--- config.mk ---
export PLATFORM = ihp-sg13g2
export DESIGN_NAME = plic_gateway
export DESIGN_NICKNAME = d
export VERILOG_FILES = /design/src/rtl/plic_gateway.sv
export SDC_FILE = /design/constraint.sdc
export NUM_CORES = 1
export LEC_CHECK = 0
export BUFFER_PORTS_ARGS = -buffer_cell sg13g2_buf_2
export CAP_MARGIN = 20
export CORE_MARGIN = 24
export CORE_UTILIZATION = 57
export CTS_BUF_LIST = sg13g2_buf_2
export DETAILED_ROUTE_END_ITERATION = 8
export HOLD_SLACK_MARGIN = 0.02
export PLACE_DENSITY = 0.88
export SYNTH_ARGS = -nofsm -noshare
export SYNTH_HDL_FRONTEND = slang
export SYNTH_SLANG_ARGS = --single-unit
--- constraint.sdc ---
create_clock -name pclk -period 1.17 [get_ports pclk]
set_clock_uncertainty 0.1 [all_clocks]
set_input_delay 0.117 -clock pclk [delete_from_list [all_inputs] [get_ports pclk]]
set_output_delay 0.117 -clock pclk [all_outputs]
set_load 0.01 [all_outputs]
--- src/rtl/plic_gateway.sv ---
// plic_gateway: per-source interrupt gateway ahead of the PLIC priority tree.
// Synchronises raw sources and tracks each one through pending/claim/complete.
module plic_gateway #(
  parameter int NUM_SRC     = 8,
  parameter int SYNC_STAGES = 2,
  parameter int EDGE_CNT_W  = 2,
  parameter int ID_W        = 3
) (
  input  logic               pclk,
  input  logic               preset_n,
  input  logic [NUM_SRC-1:0] irq_src,
  input  logic [NUM_SRC-1:0] trig_mode,
  input  logic [NUM_SRC-1:0] irq_en,
  input  logic               claim_valid,
  input  logic [ID_W-1:0]    claim_id,
  input  logic               complete_valid,
  input  logic [ID_W-1:0]    complete_id,
  output logic [NUM_SRC-1:0] irq_req,
  output logic [NUM_SRC-1:0] pending,
  output logic [NUM_SRC-1:0] in_service
);

  typedef enum logic [1:0] {
    S_IDLE = 2'd0,
    S_PEND = 2'd1,
    S_SERV = 2'd2
  } state_e;

  localparam logic [EDGE_CNT_W-1:0] CNT_MAX = '1;

  logic [SYNC_STAGES-1:0][NUM_SRC-1:0] sync_q;
  logic [NUM_SRC-1:0] sync_dly_q;
  logic [NUM_SRC-1:0] sync;
  logic [NUM_SRC-1:0] rise;

  state_e                state_q [NUM_SRC];
  state_e                state_d [NUM_SRC];
  logic [EDGE_CNT_W-1:0] cnt_q   [NUM_SRC];
  logic [EDGE_CNT_W-1:0] cnt_d   [NUM_SRC];

  logic [NUM_SRC-1:0] claim_hit;
  logic [NUM_SRC-1:0] comp_hit;
  logic [NUM_SRC-1:0] edge_hit;
  logic [NUM_SRC-1:0] cnt_dec;
  logic [NUM_SRC-1:0] cnt_nz;

  logic [NUM_SRC-1:0] irq_req_q;
  logic [NUM_SRC-1:0] pend_q;
  logic [NUM_SRC-1:0] serv_q;

  assign sync = sync_q[SYNC_STAGES-1];
  assign rise = sync & ~sync_dly_q;

  // A same-id claim masks the complete so a serviced source stays put.
  always_comb begin
    claim_hit = '0;
    comp_hit  = '0;
    edge_hit  = '0;
    cnt_dec   = '0;
    cnt_nz    = '0;
    for (int n = 0; n < NUM_SRC; n++) begin
      claim_hit[n] = claim_valid && (claim_id == ID_W'(n));
      comp_hit[n]  = complete_valid && (complete_id == ID_W'(n))
                     && !(claim_valid && (claim_id == ID_W'(n)));
      edge_hit[n]  = trig_mode[n] && rise[n] && (state_q[n] != S_IDLE);
      cnt_dec[n]   = trig_mode[n] && comp_hit[n] && (state_q[n] == S_SERV);
      cnt_nz[n]    = (cnt_q[n] != '0);
    end
  end

  always_comb begin
    for (int n = 0; n < NUM_SRC; n++) begin
      state_d[n] = state_q[n];
      cnt_d[n]   = cnt_q[n];
      case (state_q[n])
        S_IDLE: begin
          if (trig_mode[n] ? rise[n] : sync[n]) state_d[n] = S_PEND;
        end
        S_PEND: begin
          if (claim_hit[n]) state_d[n] = S_SERV;
          else if (!trig_mode[n] && !sync[n]) state_d[n] = S_IDLE;
        end
        S_SERV: begin
          if (comp_hit[n]) begin
            if (trig_mode[n] && (cnt_nz[n] || rise[n])) state_d[n] = S_PEND;
            else state_d[n] = S_IDLE;
          end
        end
        default: state_d[n] = S_IDLE;
      endcase
      // A rise coinciding with completion is consumed as the re-pend itself.
      unique case (1'b1)
        !trig_mode[n]: cnt_d[n] = '0;
        edge_hit[n] && !cnt_dec[n]: begin
          if (cnt_q[n] != CNT_MAX) cnt_d[n] = cnt_q[n] + EDGE_CNT_W'(1);
        end
        cnt_dec[n] && !edge_hit[n] && cnt_nz[n]:
          cnt_d[n] = cnt_q[n] - EDGE_CNT_W'(1);
        default: cnt_d[n] = cnt_q[n];
      endcase
    end
  end

  always_ff @(posedge pclk or negedge preset_n) begin
    if (!preset_n) begin
      sync_q     <= '0;
      sync_dly_q <= '0;
      irq_req_q  <= '0;
      pend_q     <= '0;
      serv_q     <= '0;
      for (int n = 0; n < NUM_SRC; n++) begin
        state_q[n] <= S_IDLE;
        cnt_q[n]   <= '0;
      end
    end else begin
      sync_q     <= {sync_q[SYNC_STAGES-2:0], irq_src};
      sync_dly_q <= sync;
      for (int n = 0; n < NUM_SRC; n++) begin
        state_q[n]   <= state_d[n];
        cnt_q[n]     <= cnt_d[n];
        pend_q[n]    <= (state_q[n] == S_PEND);
        irq_req_q[n] <= (state_q[n] == S_PEND) && irq_en[n];
        serv_q[n]    <= (state_q[n] == S_SERV);
      end
    end
  end

  assign irq_req    = irq_req_q;
  assign pending    = pend_q;
  assign in_service = serv_q;

endmodule

--- ihp-sg13g2_excerpts/config.mk ---
# From ihp-sg13g2/config.mk (excerpt)
# A value set with ?= is a default, which the design's own settings replace.
export DONT_USE_CELLS += \
sg13g2_lgcp_1 \
sg13g2_sighold \
sg13g2_slgcp_1 \
sg13g2_dfrbp_2
export IO_PLACER_V ?= Metal2
export IO_PLACER_H ?= Metal3
export MIN_ROUTING_LAYER    ?= Metal2
export MAX_ROUTING_LAYER    ?= Metal5
--- ihp-sg13g2_excerpts/tech.lef ---
# From ihp-sg13g2/lef/sg13g2_tech.lef (excerpt)
LAYER Metal1
  TYPE ROUTING ;
  DIRECTION HORIZONTAL ;
  PITCH 0.42 ;
  WIDTH 0.16 ;
END Metal1
LAYER Metal2
  TYPE ROUTING ;
  DIRECTION VERTICAL ;
  PITCH 0.48 ;
  WIDTH 0.20 ;
END Metal2
LAYER Metal3
  TYPE ROUTING ;
  DIRECTION HORIZONTAL ;
  PITCH 0.42 ;
  WIDTH 0.20 ;
END Metal3
LAYER Metal4
  TYPE ROUTING ;
  DIRECTION VERTICAL ;
  PITCH 0.48 ;
  WIDTH 0.20 ;
END Metal4
LAYER Metal5
  TYPE ROUTING ;
  DIRECTION HORIZONTAL ;
  PITCH 0.42 ;
  WIDTH 0.20 ;
END Metal5
# From ihp-sg13g2/lef/sg13g2_stdcell.lef (excerpt)
SITE CoreSite
  CLASS CORE ;
  SIZE 0.48 BY 3.78 ;
END CoreSite
--- ihp-sg13g2_excerpts/setRC.tcl ---
# From ihp-sg13g2/setRC.tcl (excerpt)
# Resistance in kohm and capacitance in pF, per um of wire. Final timing uses extracted values instead.
set_layer_rc -layer Metal2 -resistance 2.53519E-03 -capacitance 1.69121E-04
set_layer_rc -layer Metal3 -resistance 1.54329E-03 -capacitance 1.82832E-04
set_layer_rc -layer Metal4 -resistance 6.31424E-04 -capacitance 1.66454E-04
set_layer_rc -layer Metal5 -resistance 6.84051E-04 -capacitance 8.57431E-05
set_wire_rc -signal -resistance 2.07259E-03 -capacitance 1.73072E-04
set_wire_rc -clock -resistance 2.48603E-03 -capacitance 1.44812E-04
--- ihp-sg13g2_excerpts/cells.lib ---
/* Excerpt of the cell library that the flow read, with its values unchanged. Cells: for some kinds
   of gate, the type with the most instances after synthesis of run 1. It also covers part of the
   worst setup path after layout of run 1. Some of that path's arcs have their delay table, in full.
   Where several tables fit an arc's edges, the slowest sets its delay; tables that set no delay on
   this path are left out. Other cells, attributes and tables are omitted. */
/* ihp-sg13g2/lib/sg13g2_stdcell_typ_1p20V_25C.lib */
library (sg13g2_stdcell_typ_1p20V_25C) {
  delay_model : table_lookup;
  capacitive_load_unit (1,pf);
  leakage_power_unit : "1pW";
  time_unit : "1ns";
  voltage_unit : "1V";
  nom_temperature : 25;
  nom_voltage : 1.2;
  operating_conditions (sg13g2_stdcell_typ_1p20V_25C) {
    process : 1;
    temperature : 25;
    voltage : 1.2;
  }
  lu_table_template (TIMING_DELAY_7x7ds1) {
    variable_1 : input_net_transition;
    variable_2 : total_output_net_capacitance;
  }
  cell (sg13g2_a22oi_1) {
    area : 10.8486;
    pin (Y) {
      direction : "output";
      function : "!((A1*A2)+(B1*B2))";
      timing () {
        related_pin : "B2";
        timing_sense : negative_unate;
        timing_type : combinational;
        when : "(A1 * !A2)";
        cell_fall (TIMING_DELAY_7x7ds1) {
          index_1 ("0.0186, 0.0966, 0.174, 0.3294, 0.6408, 1.263, 2.5074");
          index_2 ("0.001, 0.0234, 0.039, 0.0648, 0.108, 0.18, 0.3");
          values ( \
            "0.0346027, 0.128508, 0.192537, 0.297978, 0.474808, 0.768829, 1.25867", \
            "0.0598503, 0.170419, 0.23514, 0.340913, 0.517417, 0.811947, 1.30177", \
            "0.0741788, 0.206527, 0.275347, 0.382694, 0.559502, 0.853616, 1.34394", \
            "0.0935818, 0.263053, 0.343488, 0.461037, 0.642365, 0.936887, 1.42612", \
            "0.1207, 0.346919, 0.449692, 0.590871, 0.795374, 1.10384, 1.59528", \
            "0.156251, 0.466003, 0.601299, 0.786018, 1.0386, 1.39681, 1.92503", \
            "0.202641, 0.623543, 0.812434, 1.06019, 1.39482, 1.84742, 2.47895" \
          );
        }
      }
    }
    pin (A1) {
      direction : "input";
      capacitance : 0.00310361;
      rise_capacitance : 0.00308057;
      fall_capacitance : 0.00312665;
    }
    pin (A2) {
      direction : "input";
      capacitance : 0.00309569;
      rise_capacitance : 0.00314706;
      fall_capacitance : 0.00304433;
    }
    pin (B1) {
      direction : "input";
      capacitance : 0.00303787;
      rise_capacitance : 0.00317505;
      fall_capacitance : 0.0029007;
    }
    pin (B2) {
      direction : "input";
      capacitance : 0.00301539;
      rise_capacitance : 0.00307879;
      fall_capacitance : 0.002952;
    }
  }
  cell (sg13g2_dfrbpq_1) {
    area : 48.9888;
    cell_leakage_power : 510.516;
    pin (Q) {
      direction : "output";
      function : "IQ";
    }
    pin (CLK) {
      direction : "input";
      capacitance : 0.00276968;
      rise_capacitance : 0.00296935;
      fall_capacitance : 0.00253673;
    }
    pin (D) {
      direction : "input";
      capacitance : 0.00141962;
      rise_capacitance : 0.00140953;
      fall_capacitance : 0.00142972;
    }
    pin (RESET_B) {
      direction : "input";
      capacitance : 0.00508666;
      rise_capacitance : 0.00509659;
      fall_capacitance : 0.00507838;
    }
    ff (IQ,IQN) {
      clear : "RESET_B'";
      clocked_on : "CLK";
      next_state : "D";
    }
  }
  cell (sg13g2_inv_1) {
    area : 5.4432;
    cell_leakage_power : 63.0032;
    pin (Y) {
      direction : "output";
      function : "!(A)";
    }
    pin (A) {
      direction : "input";
      capacitance : 0.00286745;
      rise_capacitance : 0.0029192;
      fall_capacitance : 0.00281571;
    }
  }
  cell (sg13g2_nand2_1) {
    area : 7.2576;
    cell_leakage_power : 81.2456;
    pin (Y) {
      direction : "output";
      function : "!(A*B)";
    }
    pin (A) {
      direction : "input";
      capacitance : 0.00288593;
      rise_capacitance : 0.00292764;
      fall_capacitance : 0.00284422;
    }
    pin (B) {
      direction : "input";
      capacitance : 0.00297812;
      rise_capacitance : 0.00309603;
      fall_capacitance : 0.0028602;
    }
  }
  cell (sg13g2_nor2b_2) {
    area : 12.7008;
    pin (Y) {
      direction : "output";
      function : "!(A+!B_N)";
      timing () {
        related_pin : "B_N";
        timing_sense : positive_unate;
        timing_type : combinational;
        cell_rise (TIMING_DELAY_7x7ds1) {
          index_1 ("0.0186, 0.0966, 0.174, 0.3294, 0.6408, 1.263, 2.5074");
          index_2 ("0.001, 0.0468, 0.078, 0.1296, 0.216, 0.36, 0.6");
          values ( \
            "0.0785573, 0.213982, 0.30378, 0.452294, 0.700361, 1.11411, 1.80351", \
            "0.116584, 0.252127, 0.34221, 0.490906, 0.739416, 1.15316, 1.84362", \
            "0.14183, 0.278166, 0.368214, 0.51686, 0.765546, 1.17908, 1.86885", \
            "0.178896, 0.316831, 0.406917, 0.555457, 0.803968, 1.21797, 1.90772", \
            "0.230183, 0.372619, 0.462722, 0.611102, 0.859727, 1.27363, 1.96328", \
            "0.299348, 0.451771, 0.541562, 0.690273, 0.938432, 1.35275, 2.04218", \
            "0.39223, 0.563752, 0.653312, 0.801278, 1.05065, 1.46385, 2.15312" \
          );
        }
      }
    }
    pin (A) {
      direction : "input";
      capacitance : 0.00567165;
      rise_capacitance : 0.00582798;
      fall_capacitance : 0.00551533;
    }
    pin (B_N) {
      direction : "input";
      capacitance : 0.00268047;
      rise_capacitance : 0.00272502;
      fall_capacitance : 0.00263592;
    }
  }
  cell (sg13g2_o21ai_1) {
    area : 9.072;
    cell_leakage_power : 126.64;
    pin (Y) {
      direction : "output";
      function : "!((A1+A2)*B1)";
    }
    pin (A1) {
      direction : "input";
      capacitance : 0.00337155;
      rise_capacitance : 0.00346418;
      fall_capacitance : 0.00327892;
    }
    pin (A2) {
      direction : "input";
      capacitance : 0.0033406;
      rise_capacitance : 0.00352754;
      fall_capacitance : 0.00315366;
    }
    pin (B1) {
      direction : "input";
      capacitance : 0.00320963;
      rise_capacitance : 0.00329962;
      fall_capacitance : 0.00311964;
    }
  }
}
; ---- The excerpt's cells in the synthesized netlist of run 1
[synth_cell_usage]
columns = cell_type, n, total_area_um2
row1 = dfrbpq_1, 80, 3919.1
row2 = nand2_1, 30, 217.7
row3 = o21ai_1, 26, 235.9
row4 = inv_1, 25, 136.1
row5 = a22oi_1, 13, 141.0
row6 = nor2b_2, 2, 25.4
row7 = other types (21), 175, 1740.0
row8 = all cells, 351, 6415.2

; ---- Slew, load and delay along the final worst setup path of run 1
; Extracted parasitics: loads include the wires, and delays are computed at the effective capacitance, not at the whole load.
[layout_path_start]
path_type = flip-flop to flip-flop
launch_clock_arrival_ns = 0.3253
[layout_path_arcs]
columns = cell_type, arc, edge_in_out, wire_delay_in_ns, in_slew_ns, fanout, load_pF, cell_delay_ns
row1 = dfrbpq_1, CLK->Q, rise->rise, 0.0000, 0.0608, 3, 0.0100, 0.2029
row2 = nor2b_2, B_N->Y, rise->rise, 0.0001, 0.0501, 3, 0.0129, 0.1291
row3 = and2_1, B->X, rise->rise, 0.0002, 0.0718, 2, 0.0087, 0.1157
row4 = and2_1, B->X, rise->rise, 0.0001, 0.0478, 1, 0.0041, 0.0920
row5 = a22oi_1, B2->Y, rise->fall, 0.0000, 0.0320, 4, 0.0159, 0.1034
row6 = and4_1, C->X, fall->fall, 0.0001, 0.1221, 1, 0.0039, 0.1282
row7 = or3_1, B->X, fall->fall, 0.0000, 0.0276, 1, 0.0028, 0.1372
[layout_capture]
arrival_ns = 1.2345
required_ns = 1.2869
path_slack_ns = 0.0524

==> flow_summary.yaml, run 1 <==
drt:
  vias: 3017
  ant_nets: 0
  firstDrtPassIters: 4
  routedWlPerCell_um: 23.7
  wirelength_um: 11500
  vias_per_cell: 6.20
  drtIter0Drc: 243
  route.detailed.drc: 0
power_and_ir_drop:
  powerDensity_mw_per_mm2: 722
  internal-power_mw: 4.67
  p_sw_frac: 0.177
  p_seq_frac: 0.737
  switchingPower_mw: 1.00
  peakVddDrop_mv: 5.84
  p_comb_frac: 0.119
  finalPower_mw: 5.67
  leakage_nw: 236
  pwr-share-clk: 0.144
floorplan:
  fp.dieH_um: 154
  pin_count: 58
  core_area_mm2: 0.0108
  die_w_um: 154
  rows: 27
  die_area_mm2: 0.0237
  well_tap_count: 0
  initial_utilization: 0.593
timing:
  min_period_ns: 1.12
  fmax_mhz: 895
  tightest_slew_ns: 0.215
  drv_fanout: 1
  min_period_over_period: 0.955
  setup_ws_ns: 0.0524
  drv_slew: 0
  setup_viol: 0
  hold_viol: 0
  rsz0062_at_grt: "yes"
  hold_slack_ns: 0.0565
  slew_headroom: 0.914
setup_path:
  endpoint_kind: "flop"
  cp_common_cell: "and2_1"
  max_stage_delay_ns: 0.20
  cp_cell_sequence: "nor2b_2, and2_1, and2_1, a22oi_1, and4_1, or3_1"
  cp.required_ns: 1.29
  slowest_stage: "dfrbpq_1"
  timing_worst_setup_path_type: "flop to flop"
  startpoint_type: "flop"
  critPathMaxFanout: 4
  critPathArrivalTime_ns: 1.23
clock_tree:
  htreeDepth: 4
  cts_tree: "done"
  clkSinkCount: 80
  clockBufferDepth: 2
  clk_pin_slew_ns: 0.06
  post_cts.repair.setup_buffers: 0
  cts_buffers: 17
  ctsRootBufferMaster: "buf_2"
  clk_latency_ns: 0.33
place:
  gp_congestion: 0.534
  io_buffers: 57
  dpl.hpwl_um: 8870
  pre_cts_ws_ns: -0.0912
grt:
  busiest_layer: "Metal2"
  gr-total-overflow: 0
  metal2_usage: 0.180
  grt_antenna_before_repair: 0
  grt_pass1_wl_um: 18400
  use_metal3: 0.102
  grt_pass1_vias: 2969
  grt_usage: 0.0685
  grtUsagemetal4: 0.00134
  grt_max_degree: 17
layout:
  nets: 523
  fin_util: 0.725
  syn2layout_area_growth_pct: 22.4
  drive_gt1_frac: 0.193
  n_antenna_cell: 0
synth:
  syn_avg_cell_area_um2: 18.3
  syn-num-nets: 385
  ys_seq_elements: 80
  synth_cell_types: 27
  yosys_most_used_dff: "dfrbpq_1"
  syn-cell-area_mm2: 0.00642
  synth_cells: 351
  synth.yosys.seq_area_share: 0.611
  yosysWarnings: 1
status:
  status: "finished, violations left"
  violations: "fanout limit"
flow_run:
  drv_cap: 0
worst_hold_path:
  hold_path_class: "primary input to flop"
-- final cells by class --
cell class                      instances  area (um2)
Clock buffer                           17         154
Timing Repair Buffer                  120        1260
Multi-Input combinational cell        245        2380
Sequential cell                        80        3920
Inverter                               25         136
Fill cell                             485        2970
-- power groups by stage --
stage / clock [mW] / sequential, mW / combinational (mW)
global route: 0.950 / 4.20 / 0.746
detailed placement: 0 / 4.23 / 0.612
global placement: 0 / 4.22 / 0.587
CTS: 0.839 / 4.17 / 0.668
floorplan: 0 / 4.23 / 0.291
finish: 0.819 / 4.18 / 0.673
-- kinds of logic after synthesis --
| logic type | after synthesis | synth area share |
|---|---|---|
| compound gates | 76 | 0.120 |
| buf+inv | 26 | 0.0226 |
| flops | 80 | 0.611 |
| mux | 2 | 0.00566 |
| simple gates | 167 | 0.241 |
-- layout by cell type, fill, tap and decap left out, drive strengths merged, types with 3 or more instances in the layout --
cell type | Yosys | routed
a21o | 11 | 11
a21oi | 23 | 23
a221oi | 3 | 3
a22oi | 13 | 13
and2 | 20 | 20
and4 | 3 | 3
buf | 1 | 108
dfrbpq | 80 | 80
dlygate4sd3 | 0 | 29
inv | 25 | 25
nand2 | 30 | 30
nand2b | 8 | 8
nand3 | 13 | 13
nand3b | 9 | 9
nand4 | 8 | 8
nor2 | 21 | 21
nor2b | 25 | 25
nor3 | 12 | 12
o21ai | 26 | 26
or2 | 8 | 8
or3 | 5 | 5
-- registers in the layout, indices dropped and copies added, names as in the netlist --
signal      flops
in_service      8
cnt_q          16
pending         8
irq_req         8
state_q        16
sync_dly_q      8
sync_q          8
sync            8
-- worst max-delay path, delay by kind of cell (launching register included) --
kind | cells | cell delay (ns)
DFF | 1 | 0.20
and+or+nand+nor | 5 | 0.61
AOI/OAI and AO/OA | 1 | 0.10
-- final timing paths --
check | cells after the start | slack (ns) | start | end
worst max-delay path | 6 | 0.05 | sync[4]$_DFF_PN0_ | cnt_q[6]$_DFFE_PN0P_
worst min-delay path | 5 | 0.06 | claim_id[2] | state_q[15]$_DFFE_PN0P_
worst max register to register | 6 | 0.05 | sync[4]$_DFF_PN0_ | cnt_q[6]$_DFFE_PN0P_
worst min register to register | 0 | 0.09 | sync_q[4]$_DFF_PN0_ | sync[4]$_DFF_PN0_
max in group asynchronous | 4 | 0.31 | preset_n | in_service[2]$_DFF_PN0_
min in group asynchronous | 3 | 0.37 | preset_n | cnt_q[12]$_DFFE_PN0P_
-- per-stage QoR --
step,TNS [ns],cell area (um2),std cells
final,0,7850,487
after global routing,-0.0225,7850,487
after CTS,0,7770,484
after detailed placement,-0.333,7190,441
after global placement,-0.0680,7190,441
after floorplan,0,6420,351
-- per-layer routing --
metal,vias to the layer above,wire length (um)
Metal1,1552,-
Metal2,1361,6170
Metal3,104,4870
Metal4,0,502
Metal5,-,0
-- repair_timing --
| item | 4_1_cts | 5_1_grt |
|---|---|---|
| hold buffers | 26 | 3 |
| resized for setup | 0 | 8 |
| setup endpoints to repair | 0 | 9 |
| endpoints found under the hold margin | 43 | 3 |
-- synth_stat cells (5+ instances only) --
cell type / count / share of area
dfrbpq_1: 80 / 0.61
nand2_1: 30 / 0.034
o21ai_1: 26 / 0.037
inv_1: 25 / 0.021
a21oi_1: 23 / 0.033
nor2b_1: 23 / 0.033
nor2_1: 21 / 0.024
and2_1: 19 / 0.027
a22oi_1: 13 / 0.022
nand3_1: 13 / 0.018
a21o_1: 11 / 0.022
nor3_1: 10 / 0.014
nand3b_1: 9 / 0.018
nand2b_1: 8 / 0.011
nand4_1: 8 / 0.014
or2_1: 8 / 0.011
or3_1: 5 / 0.0099
No activity file was read; power rests on OpenSTA's default activity.
==> run 2, diff against run 1 <==
--- a/config.mk
+++ b/config.mk
@@ -13,6 +13,7 @@
 export DETAILED_ROUTE_END_ITERATION = 8
 export HOLD_SLACK_MARGIN = 0.02
 export PLACE_DENSITY = 0.88
+export RECOVER_POWER = 100
 export SYNTH_ARGS = -nofsm -noshare
 export SYNTH_HDL_FRONTEND = slang
 export SYNTH_SLANG_ARGS = --single-unit
==> run 2 against run 1 <==
The flow finishes with violations (fanout limit, setup timing); combinational power decreased by 5.1%; highest routed layer is now Metal5; clock-buffer cell count stayed put; clock power decreased by 1%; critical path depth unchanged; critical endpoint is now state_q[1]$_DFFE_PN0P_; largest cell class unchanged; sequential share of layout area rose by 0.41 points; final cell count is the same; maximum frequency down 4.7%; non-clock buffer count is the same; first-iteration DRC count increased by 5.3%; worst setup slack got worse by 0.055 ns.
==> flow_summary.yaml, run 2 (synthesis results as in run 1) <==
grt:
  gr-total-overflow: 0
  grt_max_degree: 17
  use_metal3: 0.102
  metal2_usage: 0.180
  grt_usage: 0.0685
  grtUsagemetal4: 0.00134
  busiest_layer: "Metal2"
  grt_pass1_vias: 2969
  grt_pass1_wl_um: 18400
  grt_antenna_before_repair: 0
drt:
  vias_per_cell: 6.19
  wirelength_um: 11500
  firstDrtPassIters: 4
  drtIter0Drc: 256
  routedWlPerCell_um: 23.6
  route.detailed.drc: 0
  ant_nets: 0
  routed-wl-metal4_um: 615
  wl_metal3_um: 4820
  vias: 3014
  metal2Wirelength_um: 6020
timing:
  hold_viol: 0
  slew_headroom: 0.911
  setup_viol: 1
  drv_slew: 0
  rsz0062_at_grt: "yes"
  setup_ws_ns: -0.00271
  min_period_ns: 1.17
  tightest_slew_ns: 0.223
  tns_ns: -0.00271
  fmax_mhz: 853
  drv_fanout: 1
  min_period_over_period: 1.00
power_and_ir_drop:
  peakVddDrop_mv: 5.86
  powerDensity_mw_per_mm2: 723
  leakage_nw: 235
  finalPower_mw: 5.63
layout:
  layout.cells.non_filler: 487
  n_antenna_cell: 0
  drive_gt1_frac: 0.127
  final_common_cell: "dfrbpq_1"
  fillers: 500
  reg_top3: "cnt_q: 16 flops, state_q: 16 flops"
  final_cell_mix: "dfrbpq_1 (78), buf_1 (59), buf_2 (49)"
  nets: 523
  syn2layout_area_growth_pct: 21.4
floorplan:
  initial_utilization: 0.593
  rows: 27
  core_area_mm2: 0.0108
  well_tap_count: 0
  fp.dieH_um: 154
  die_w_um: 154
  die_area_mm2: 0.0237
  pin_count: 58
worst_hold_path:
  min_path_cells: 5
  hold_path_class: "primary input to flop"
setup_path:
  cp_common_cell: "dlygate4sd3_1"
  rr_startpoint: "sync[4]$_DFF_PN0_"
  reg2reg_slack_ns: 0.05
  endpoint_kind: "flop"
  crit_start: "claim_id[0]"
  timing_worst_setup_path_type: "primary input to flop"
  startpoint_type: "primary input"
  worstRegToRegCells: 6
  cp.required_ns: 1.28
  setup.worst_path.end: "state_q[1]$_DFFE_PN0P_"
  worst-path-stages: 6
  path_buf_inv: 4
  critPathArrivalTime_ns: 1.28
  r2r_end: "cnt_q[6]$_DFFE_PN0P_"
  slowest_stage: "dlygate4sd3_1"
  critPathMaxFanout: 6
  cp_cell_sequence: "buf_1, dlygate4sd3_1, and4_1, dlygate4sd3_1, a22oi_1, inv_1"
  max_stage_delay_ns: 0.41
  crit_family: "buffers and inverters"
clock_tree:
  cts_buffers: 17
  cts_tree: "done"
  clk_pin_slew_ns: 0.06
  post_cts.repair.setup_buffers: 0
  ctsRootBufferMaster: "buf_2"
  htreeDepth: 4
  clkSinkCount: 80
  clk_latency_ns: 0.33
  clockBufferDepth: 2
place:
  placed_cells: 441
  io_buffers: 57
  gp_congestion: 0.534
  dpl.hpwl_um: 8870
  pre_cts_ws_ns: -0.0912
status:
  violations: "fanout limit, setup timing"
  status: "finished, violations left"
flow_run:
  drv_cap: 0
-- run 2: changes by cell type in the layout (fill, tap and decap cells not counted) --
cell	change
buf_2	-31
buf_1	+32
buf_4	-1
-- run 2: how the worst min path moves through the flow --
| stage | start | to | slack, ns |
|---|---|---|---|
| floorplan | irq_src[0] | sync_q[0]$_DFF_PN0_ | 0.05 |
| global placement | sync_q[6]$_DFF_PN0_ | sync[6]$_DFF_PN0_ | 0.08 |
| detailed placement | sync_q[3]$_DFF_PN0_ | sync[3]$_DFF_PN0_ | 0.08 |
| CTS | claim_valid | state_q[11]$_DFFE_PN0P_ | 0.02 |
| global route | claim_id[2] | state_q[15]$_DFFE_PN0P_ | 0.03 |
| finish | claim_id[2] | state_q[15]$_DFFE_PN0P_ | 0.06 |
-- run 2: through the flow --
stage	area, um2	util	hold WS [ns]
finish	7790	0.719	0.0640
floorplan	6420	-	0.0492
CTS	7770	0.717	0.0215
global route	7790	0.719	0.0285
detailed placement	7190	0.664	0.0842
global placement	7190	0.664	0.0844
-- run 2: layout make-up --
type	instances	area, um2	area share
Multi-Input combinational cell	245	2380	0.306
Clock buffer	17	154	0.0198
Timing Repair Buffer	120	1190	0.153
Sequential cell	80	3920	0.504
Inverter	25	136	0.0175
-- run 2: metal layers --
layer / part of all wire / vias up
Metal1: - / 1553
Metal2: 0.52 / 1356
Metal3: 0.42 / 101
Metal4: 0.054 / 4
Metal5: 0.0015 / -
-- run 2: power breakdown --
group | internal (mW) | switching, mW | total, mW
clock network | 0.282 | 0.529 | 0.811
logic | 0.313 | 0.326 | 0.639
registers | 4.04 | 0.139 | 4.18
total | 4.64 | 0.994 | 5.63
-- run 2: repair_timing --
item                                    4_1_cts  5_1_grt
endpoints found under the setup margin        0        9
hold buffers                                 26        3
endpoints found under the hold margin        43        3
resized for setup                             0        8
-- run 2: worst reg2reg max path, stage by stage (launching register included) --
cell and delay [ns]:
dfrbpq_1 0.20, nor2b_2 0.13, and2_1 0.12, and2_1 0.09
a22oi_1 0.10, and4_1 0.13, or3_1 0.14
